**config.mk**
```make
export PLATFORM = asap7
export DESIGN_NAME = pc_counter
export DESIGN_NICKNAME = d
export VERILOG_FILES = /design/src/rtl/pc_counter.sv
export SDC_FILE = /design/constraint.sdc
export NUM_CORES = 1
export LEC_CHECK = 0
export BUFFER_PORTS_ARGS = -buffer_cell BUFx2_ASAP7_75t_R
export CAP_MARGIN = 15
export CORE_AREA = 1.2 1.2 5.3 5.5
export CORNER = BC
export DETAILED_ROUTE_END_ITERATION = 16
export DIE_AREA = 0 0 6.5 6.7
export PLACE_DENSITY = 0.35
export RECOVER_POWER = 100
export SLEW_MARGIN = 40
export SYNTH_ARGS = -nofsm -noshare
export SYNTH_HDL_FRONTEND = slang
export SYNTH_SLANG_ARGS = --single-unit
```
**constraint.sdc**
```tcl
# times in ps, capacitances in fF
create_clock -name clk -period 170 [get_ports clk]
set_clock_uncertainty 15 [all_clocks]
set_input_delay 17 -clock clk [delete_from_list [all_inputs] [get_ports clk]]
set_output_delay 17 -clock clk [all_outputs]
set_load 10 [all_outputs]
```
**src/rtl/pc_counter.sv**
```systemverilog
// Free-running program counter: q advances by one, modulo 2^WIDTH, on every rising clk edge.
// Clearing reset (active-low) forces q to zero at once; data_in is held in reserve for a future load/jump.
module pc_counter #(
  parameter int WIDTH = 4
) (
  input  logic             clk,
  input  logic             reset,
  input  logic [WIDTH-1:0] data_in,
  output logic [WIDTH-1:0] q
);

  logic [WIDTH-1:0] count_q;
  logic [WIDTH-1:0] count_d;

  // data_in is a reserved port with no effect on q in this revision; fold it so it stays visibly unused.
  logic unused_data_in;
  assign unused_data_in = ^data_in;

  // Unsigned WIDTH-bit add: the carry falls off, so all-ones wraps to zero.
  always_comb begin
    count_d = count_q + WIDTH'(1);
  end

  always_ff @(posedge clk or negedge reset) begin
    if (!reset) begin
      count_q <= '0;
    end else begin
      count_q <= count_d;
    end
  end

  assign q = count_q;

endmodule

```
==> results.yml, run 1 <==
yosys:
  synth_cells: 14
  yosysWarningCount: 1
  synth.distinct_cells: 8
  ys_seq_elements: 4
  synth_area_um2: 2.36
  ys_seq_area_frac: 0.642
  postSynthAreaPerCell_um2: 0.169
pwr:
  total_power_uw: 63.4
  seq_power_share: 0.367
  switchingPower_uw: 15.4
  power_frac_comb: 0.053
  ir_worst_vdd_uv: 2390
  power.internal_uw: 48.1
  switching_share: 0.243
  power.density_cell_area_nw_per_um2: 15200
  static-leakage-power_uw: 0.00170
  clock_power_share: 0.579
floorplan:
  die-area_um2: 43.6
  floorplan.initialDensity: 0.144
  die_height_um: 6.70
  fp-row-count: 15
  io-pin-count: 10
  fp.dieW_um: 6.50
  placeableCoreArea_um2: 16.4
routing:
  detail_route.wl_per_cell_um: 0.655
  drt-initial-drc-count: 0
  viasPerCell: 2.78
  drc: 0
  drt_pre_antenna_iters: 1
  totalWireLength_um: 38
  drtAntennaViolNets: 0
  route.vias.total: 161
critical_path:
  cp.arrival_ps: 117
  crit_path_buf_inv_count: 2
  worst_r2r_startpoint: "q[0]$_DFF_PN0_"
  crit_path_top_delay_cell: "DFFASRHQNx1_ASAP7_75t_R"
  worstSetupPathDepth: 2
  critical_path.startpoint_type: "flip-flop"
  r2r_end: "q[3]$_DFF_PN0_"
  timing_endpoint_of_the_critical_path: "q[0]"
  cp_max_fo: 5
  worstSetupStartpoint: "q[0]$_DFF_PN0_"
  cp_cell_sequence: "INVx1, BUFx2"
  critPathRequiredTime_ps: 138
  number_of_cell_instances_on_the_worst_register_to_register_path: 2
  setup.reg_to_reg.worst_slack_ps: 47
  crit_path_max_incr_delay_ps: 53
  timing.critical_path.to_type: "primary output"
  timing.critical_path.max_delay_family: "flip-flops"
  worstSetupPathType: "flip-flop to primary output"
cells_and_area:
  diodes: 0
  layout.cells.most_common: "BUFx2_ASAP7_75t_R"
  leading_cell_types_in_the_layout_fill_and_taps_excluded: "BUFx2_ASAP7_75t_R (11), INVx1_ASAP7_75t_R (4), DFFASRHQNx1_ASAP7_75t_R (4), TIEHIx1_ASAP7_75t_R (4)"
  post_route_cells_drive_above_1_share: 0.464
  regArea_um2: 1.52
  final-instance-count-excl-fill: 58
  multi_input_area_um2: 0.627
  syn2layout_area_growth_pct: 76.5
  largest_register_ffs: 4
  layout.nets: 36
  fillers: 89
timing:
  tightest_slew_ps: 39.4
  finalSetupViolations: 0
  final-hold-violation-count: 0
  rsz0062_at_grt: "no"
  relSlewSlack: 0.877
  finalWorstPathRequiredPeriod_ps: 149
  setup_total_negative_slack_ps: 0
  post-route-period-util: 0.876
  achievable-frequency_mhz: 6710
  timing.final.max_slew_violations: 0
grt:
  globalRouteOverflowTotal: 0
  global_route.usage.total: 0.0147
  first_global_vias: 162
  first_pass_grt_wire_length_um: 66
  pin_count_of_the_biggest_net_entering_global_routing: 6
clock_tree:
  cts.clk_slew.worst_paths_ps: 7
  cts_resized: 0
  worst_skew_pair_latency_ps: 25
  htree_levels: 1
  cts_setup_buffers: 0
  numCtsBuffers: 3
  clock-sinks: 4
  clk_tree_root_cell: "BUFx2_ASAP7_75t_R"
  cts_tree: "built"
  cts.hold.buffers_added: 3
  number_of_buffers_between_clock_root_and_the_deepest_sink: 2
flow_run:
  max_cap_viol_count: 0
placed_design:
  hpwl_um: 31.3
  gpl.final_weighted_congestion: 0.447
  post-place-cells: 52
  port_buffers: 5
outcome:
  outcome: "complete, no violations"
hold_path:
  hold_path_class: "input port to async pin"
==> stage by stage <==
stage	cell area, um2	utilization	hold WS [ps]	setup WS (ps)
floorplan	2.49	-	-14.9	41.6
global placement	3.73	0.228	-0.356	48.3
detailed placement	3.73	0.228	0.744	48.1
CTS	4.17	0.254	5.72	21.4
global route	4.17	0.254	5.94	16.9
finish	4.17	0.254	5.65	21.1
==> worst min-delay path by stage <==
stage / start / cells after the start / slack [ps] / end
6_report: reset / 4 / 6 / q[3]$_DFF_PN0_
4_1_cts: reset / 4 / 6 / q[3]$_DFF_PN0_
3_5_place_dp: reset / 1 / 0.7 / q[3]$_DFF_PN0_
3_3_place_gp: reset / 1 / -0.4 / q[3]$_DFF_PN0_
5_1_grt: reset / 4 / 6 / q[3]$_DFF_PN0_
2_1_floorplan: reset / 0 / -15 / q[0]$_DFF_PN0_
==> final cells by class <==
class	instances	area share
clock buffer	3	0.0524
timing repair buffer	8	0.140
multi-input combinational	5	0.150
tie	4	0.0420
tap	30	0.210
sequential	4	0.364
inverter	4	0.0420
==> worst min-delay path: cells and delay by family <==
family	cells	cell delay, ps
buffers and inverters	4	48
==> power by group through the flow <==
| stage | Combinational [uW] | Sequential (uW) | Clock (uW) |
|---|---|---|---|
| finish | 3.38 | 23.3 | 36.7 |
| global route | 3.71 | 23.3 | 39.9 |
| CTS | 3.39 | 23.3 | 36.8 |
| detailed placement | 1.93 | 23.6 | 0 |
| global placement | 1.87 | 23.6 | 0 |
| floorplan | 0.813 | 23.6 | 0 |
==> per-layer routing <==
layer | wire (um) | global-route usage | vias to the layer above
M7 | 0 | 0 | -
M6 | 0 | 0 | 0
M5 | 0 | 0.00309 | 0
M4 | 8 | 0.0291 | 4
M3 | 14 | 0.0198 | 12
M2 | 14 | 0.0232 | 83
M1 | - | - | 62
==> Yosys cell counts (all sizes together) <==
library cell | n | area share
DFFASRHQN | 4 | 0.64
INV | 4 | 0.074
AND2 | 1 | 0.037
OAI21 | 1 | 0.049
OR3 | 1 | 0.037
TIEHI | 1 | 0.019
XNOR2 | 1 | 0.074
XOR2 | 1 | 0.068
==> cells by family (layout without fill, tap and decap cells) <==
| logic type | after synthesis | count (layout) | share of synthesized area |
|---|---|---|---|
| DFF | 4 | 4 | 0.642 |
| buffers and inverters | 4 | 15 | 0.0741 |
| xor gates and xnor gates | 2 | 2 | 0.142 |
| and+or+nand+nor | 2 | 2 | 0.0741 |
| other | 1 | 4 | 0.0185 |
| AOI/OAI and AO/OA | 1 | 1 | 0.0494 |
Power figures use the tool's default switching activity.
==> inputs of run 2 (changes only) <==
--- a/config.mk
+++ b/config.mk
@@ -11,9 +11,10 @@
 export CORNER = BC
 export DETAILED_ROUTE_END_ITERATION = 16
 export DIE_AREA = 0 0 6.5 6.7
-export PLACE_DENSITY = 0.35
+export GPL_TIMING_DRIVEN = 0
 export RECOVER_POWER = 100
 export SLEW_MARGIN = 40
 export SYNTH_ARGS = -nofsm -noshare
 export SYNTH_HDL_FRONTEND = slang
 export SYNTH_SLANG_ARGS = --single-unit
+export TNS_END_PERCENT = 50
==> run 2 against run 1 <==
  * Register-to-register slack about the same
  * Fmax about the same
  * Largest power group unchanged
  * Largest cell class unchanged
  * Routed wire length fell by 2.6%
  * Combinational power about the same
  * Global-route usage grew 0.069 points
  * Critical path type unchanged
  * Count of clock-buffer cells in the layout unchanged
  * Sequential power hardly changed
==> results.yml, run 2 (synthesized netlist as in run 1, its figures left out) <==
outcome:
  outcome: "complete, no violations"
grt:
  first_global_vias: 153
  pin_count_of_the_biggest_net_entering_global_routing: 6
  first_pass_grt_wire_length_um: 63
  globalRouteOverflowTotal: 0
  global_route.usage.total: 0.0154
timing:
  setup_slack_ps: 21.1
  tightest_slew_ps: 40.4
  achievable-frequency_mhz: 6720
  timing.final.max_slew_violations: 0
  final-hold-violation-count: 0
  finalWorstPathRequiredPeriod_ps: 149
  post-route-period-util: 0.876
  finalSetupViolations: 0
  relSlewSlack: 0.874
  setup_total_negative_slack_ps: 0
  rsz0062_at_grt: "no"
critical_path:
  setup.reg_to_reg.worst_slack_ps: 46
  cp_max_fo: 5
  cp_cell_sequence: "INVx1, BUFx2"
  worstSetupPathDepth: 2
  timing.critical_path.to_type: "primary output"
  crit_path_max_incr_delay_ps: 53
  worstSetupPathType: "flip-flop to primary output"
  timing.critical_path.max_delay_family: "flip-flops"
  crit_path_buf_inv_count: 2
  number_of_cell_instances_on_the_worst_register_to_register_path: 2
  critical_path.startpoint_type: "flip-flop"
  critPathRequiredTime_ps: 138
  cp.arrival_ps: 117
  worst_r2r_startpoint: "q[0]$_DFF_PN0_"
  r2r_end: "q[3]$_DFF_PN0_"
  crit_path_top_delay_cell: "DFFASRHQNx1_ASAP7_75t_R"
floorplan:
  fp-row-count: 15
  die-area_um2: 43.6
  floorplan.initialDensity: 0.144
  placeableCoreArea_um2: 16.4
  fp.dieW_um: 6.50
  die_height_um: 6.70
  io-pin-count: 10
clock_tree:
  htree_levels: 1
  numCtsBuffers: 3
  cts_setup_buffers: 0
  cts_resized: 0
  cts_tree: "built"
  clk_tree_root_cell: "BUFx2_ASAP7_75t_R"
  cts.clk_slew.worst_paths_ps: 7
  clock-sinks: 4
  number_of_buffers_between_clock_root_and_the_deepest_sink: 2
  worst_skew_pair_latency_ps: 25
flow_run:
  max_cap_viol_count: 0
placed_design:
  worst_slack_at_placement_ps: 48.1
  gpl.final_weighted_congestion: 0.445
  post-place-cells: 52
  hpwl_um: 29.7
  port_buffers: 5
cells_and_area:
  final-instance-count-excl-fill: 58
  multi_input_area_um2: 0.627
  layout.cells.most_common: "BUFx2_ASAP7_75t_R"
  layout.nets: 36
  leading_cell_types_in_the_layout_fill_and_taps_excluded: "BUFx2_ASAP7_75t_R (11), INVx1_ASAP7_75t_R (4), DFFASRHQNx1_ASAP7_75t_R (4), TIEHIx1_ASAP7_75t_R (4)"
  post_route_cells_drive_above_1_share: 0.464
  diodes: 0
  syn2layout_area_growth_pct: 76.5
  regArea_um2: 1.52
  fillers: 89
  largest_register_ffs: 4
pwr:
  ir_worst_vdd_uv: 1950
  power_frac_comb: 0.053
  power.internal_uw: 48.0
  static-leakage-power_uw: 0.00170
  switching_share: 0.241
  power.density_cell_area_nw_per_um2: 15200
  switchingPower_uw: 15.3
  clock_power_share: 0.579
  seq_power_share: 0.368
routing:
  viasPerCell: 2.72
  route.vias.total: 158
  detail_route.wl_per_cell_um: 0.638
  drtAntennaViolNets: 0
  totalWireLength_um: 37
  drt-initial-drc-count: 0
  drc: 0
  drt_pre_antenna_iters: 1
hold_path:
  hold_path_class: "input port to async pin"
run 2: cell counts in the layout (fill, tap and decap cells not counted):
Identical to the previous run, type by type.
run 2: worst max path at each step:
| stage | from | endpoint |
|---|---|---|
| after detailed placement | q[0]$_DFF_PN0_ | q[3]$_DFF_PN0_ |
| after CTS | q[0]$_DFF_PN0_ | q[0] |
| after global routing | q[0]$_DFF_PN0_ | q[0] |
| after global placement | q[0]$_DFF_PN0_ | q[3]$_DFF_PN0_ |
| after floorplan | q[3]$_DFF_PN0_ | q[3]$_DFF_PN0_ |
| final | q[0]$_DFF_PN0_ | q[0] |
run 2: cell type report:
type                            count  share of cell area
Sequential cell                     4               0.364
Clock buffer                        3              0.0524
Inverter                            4              0.0420
Timing Repair Buffer                8               0.140
Tap cell                           30               0.210
Tie cell                            4              0.0420
Multi-Input combinational cell      5               0.150
run 2: what timing repair did:
action,4_1_cts,5_1_grt
endpoints found under the setup margin,0,0
hold buffers,3,0
hold endpoints to repair,4,0
run 2: through the flow:
step	util	total power, uW	hold slack [ps]	cell area [um2]
after floorplan	-	24.4	-14.9	2.49
after global placement	0.228	25.5	-0.613	3.73
after detailed placement	0.228	25.5	-0.495	3.73
after CTS	0.254	63.8	4.92	4.17
after global routing	0.254	67.2	5.44	4.17
final	0.254	63.3	5.25	4.17
run 2: worst register-to-register path, stage by stage, from the launching register on:
cell and delay, ps:
DFFASRHQNx1_ASAP7_75t_R 53, OR3x1_ASAP7_75t_R 31, XNOR2x1_ASAP7_75t_R 10
run 2: routing by layer:
metal	wire length [um]	vias up	GRT usage
M1	-	61	-
M2	14	80	0.0258
M3	15	12	0.0183
M4	5	5	0.0204
M5	2	0	0.0154
M6	0	0	0
M7	0	-	0
run 2: power by group through the flow:
stage | logic, uW | registers, uW | clock network (uW)
6_report | 3.36 | 23.3 | 36.6
5_1_grt | 3.66 | 23.3 | 40.3
4_1_cts | 3.34 | 23.3 | 37.1
3_5_place_dp | 1.87 | 23.6 | 0
3_3_place_gp | 1.86 | 23.6 | 0
2_1_floorplan | 0.813 | 23.6 | 0
==> inputs of run 3 (changes only) <==
--- a/config.mk
+++ b/config.mk
@@ -5,6 +5,7 @@
 export SDC_FILE = /design/constraint.sdc
 export NUM_CORES = 1
 export LEC_CHECK = 0
+export ABC_AREA = 1
 export BUFFER_PORTS_ARGS = -buffer_cell BUFx2_ASAP7_75t_R
 export CAP_MARGIN = 15
 export CORE_AREA = 1.2 1.2 5.3 5.5
==> run 3 against run 2 <==
  * Clock power down 1%
  * Cell area up 11%
  * Hold slack better by 0.41 ps
  * Synthesized area up 20%
  * Sequential power about the same
  * Power down 0.72%
  * Count of clock-buffer cells in the layout unchanged
  * Die area unchanged
  * Worst setup slack worse by 3.5 ps
  * Critical path type unchanged
  * Sequential cell count unchanged
  * Fmax down 2.3%
  * Largest cell class unchanged
==> results.yml, run 3 <==
pwr:
  total_power_uw: 62.8
  ir_worst_vdd_uv: 1640
  static-leakage-power_uw: 0.00215
  power.density_cell_area_nw_per_um2: 13600
yosys:
  synth_top_area_frac: 0.536
  synth_area_um2: 2.83
  yosysWarningCount: 1
  synth_top_flop_cell: "DFFASRHQNx1_ASAP7_75t_R"
  yosys.area.top_type: "DFFASRHQNx1_ASAP7_75t_R"
  synth_cells: 16
  synth.distinct_cells: 11
  yosysMostFrequentCell: "DFFASRHQNx1_ASAP7_75t_R"
  ys_seq_elements: 4
  ys_seq_area_frac: 0.536
  synth_async_sr_flop_share: 1.00
  synth_common_cells: "DFFASRHQNx1_ASAP7_75t_R (4), INVx2_ASAP7_75t_R (2), NAND2x2_ASAP7_75t_R (2)"
  netlist_top_cells_area: "DFFASRHQNx1_ASAP7_75t_R (54%), NAND2x2_ASAP7_75t_R (10%), XOR2x1_ASAP7_75t_R (6.2%)"
  postSynthAreaPerCell_um2: 0.177
critical_path:
  worstSetupStartpoint: "q[0]$_DFF_PN0_"
  cp.arrival_ps: 120
  worst_r2r_startpoint: "q[0]$_DFF_PN0_"
  critical_path.startpoint_type: "flip-flop"
  cp_cell_sequence: "INVx3, BUFx2"
  crit_path_top_delay_cell: "DFFASRHQNx1_ASAP7_75t_R"
  critPathRequiredTime_ps: 138
  setup.reg_to_reg.worst_slack_ps: 40
  timing.critical_path.to_type: "primary output"
  worstSetupPathType: "flip-flop to primary output"
  cp_max_fo: 4
  crit_path_max_incr_delay_ps: 54
routing:
  viasPerCell: 2.78
  route.vias.total: 167
  drc: 0
  drt-initial-drc-count: 1
  detail_route.wl_per_cell_um: 0.617
  totalWireLength_um: 37
  drt_pre_antenna_iters: 2
  uppermost_metal_layer_occupied_by_signal_nets: "M5"
  wl_m4_um: 4
  detailed_routing_wirelength_on_m2_um: 15
  drtAntennaViolNets: 0
  route.m3.wl_um: 15
grt:
  globalRouteOverflowTotal: 0
  first_global_vias: 198
  pin_count_of_the_biggest_net_entering_global_routing: 5
  first_pass_grt_wire_length_um: 71
  global_route.usage.total: 0.0150
timing:
  setup_total_negative_slack_ps: 0
  timing.final.max_slew_violations: 0
  post-route-period-util: 0.896
  relSlewSlack: 0.871
  achievable-frequency_mhz: 6560
  rsz0062_at_grt: "no"
  finalSetupViolations: 0
  finalWorstPathRequiredPeriod_ps: 152
  tightest_slew_ps: 41.3
  final-hold-violation-count: 0
floorplan:
  placeableCoreArea_um2: 16.4
  die-area_um2: 43.6
  die_height_um: 6.70
  fp-row-count: 15
  fp.dieW_um: 6.50
  io-pin-count: 10
  floorplan.initialDensity: 0.172
clock_tree:
  numCtsBuffers: 3
  worst_skew_pair_latency_ps: 25
  cts.hold.buffers_added: 3
  cts_setup_buffers: 0
  number_of_buffers_between_clock_root_and_the_deepest_sink: 2
  htree_levels: 1
  clk_tree_root_cell: "BUFx2_ASAP7_75t_R"
  cts.clk_slew.worst_paths_ps: 7
  cts_resized: 0
  cts_tree: "built"
  clock-sinks: 4
cells_and_area:
  post_route_cells_drive_above_1_share: 0.567
  layout.nets: 38
  largest_register_ffs: 4
  syn2layout_area_growth_pct: 63.4
  post-route-util: 0.282
  fillers: 90
  diodes: 0
  leading_cell_types_in_the_layout_fill_and_taps_excluded: "BUFx2_ASAP7_75t_R (11), DFFASRHQNx1_ASAP7_75t_R (4), TIEHIx1_ASAP7_75t_R (4)"
  layout.cells.most_common: "BUFx2_ASAP7_75t_R"
placed_design:
  hpwl_um: 33.5
  gpl.final_weighted_congestion: 0.445
  port_buffers: 5
outcome:
  outcome: "complete, no violations"
flow_run:
  max_cap_viol_count: 0
hold_path:
  hold_path_class: "input port to async pin"
run 3: final timing paths:
path                                  end  cells past startpoint
setup reg to reg           q[3]$_DFF_PN0_                      3
hold / removal             q[1]$_DFF_PN0_                      4
min in group clk           q[0]$_DFF_PN0_                      0
max in group asynchronous  q[3]$_DFF_PN0_                      4
setup / recovery                     q[0]                      2
hold reg to reg            q[0]$_DFF_PN0_                      0
run 3: layout make-up:
type / instances / area (um2) / area share
Clock buffer: 3 / 0.219 / 0.0473
Inverter: 4 / 0.262 / 0.0568
Multi-Input combinational cell: 7 / 0.991 / 0.215
Sequential cell: 4 / 1.52 / 0.328
Tap cell: 30 / 0.875 / 0.189
Tie cell: 4 / 0.175 / 0.0379
Timing Repair Buffer: 8 / 0.583 / 0.126
run 3: cell families (layout without fill, tap and decap cells):
| family | after synthesis | in the layout | share of synthesized area |
|---|---|---|---|
| flops | 4 | 4 | 0.536 |
| other cells | 1 | 4 | 0.0155 |
| simple gates | 4 | 4 | 0.191 |
| compound gates | 1 | 1 | 0.0412 |
| buf+inv | 4 | 15 | 0.0979 |
| xor+xnor | 2 | 2 | 0.119 |
run 3: where the power goes:
group	internal (uW)	leakage, uW	switching, uW
Combinational	1.55	0.00158	1.82
Clock	23.2	0.000130	13.0
Sequential	23.3	0.000445	0
run 3: worst max-delay path: cells and delay by family (launching register included):
kind | cells | cell delay, ps
buffers and inverters | 2 | 40
DFF | 1 | 54
run 3: stage by stage:
stage | worst slack [ps] | std cells | cell area [um2] | hold slack (ps)
finish | 17.6 | 60 | 4.62 | 5.66
global route | 13.4 | 60 | 4.62 | 7.22
CTS | 16.9 | 60 | 4.64 | 5.00
detailed placement | 41.1 | 54 | 4.20 | -0.438
global placement | 41.2 | 54 | 4.20 | -0.681
floorplan | 36.9 | 19 | 2.96 | -14.9
run 3: per-layer routing:
metal  vias up  global-route usage
M1          67                   -
M2          87              0.0275
M3          10              0.0236
M4           3              0.0126
M5           0              0.0123
M6           0                   0
M7           -                   0
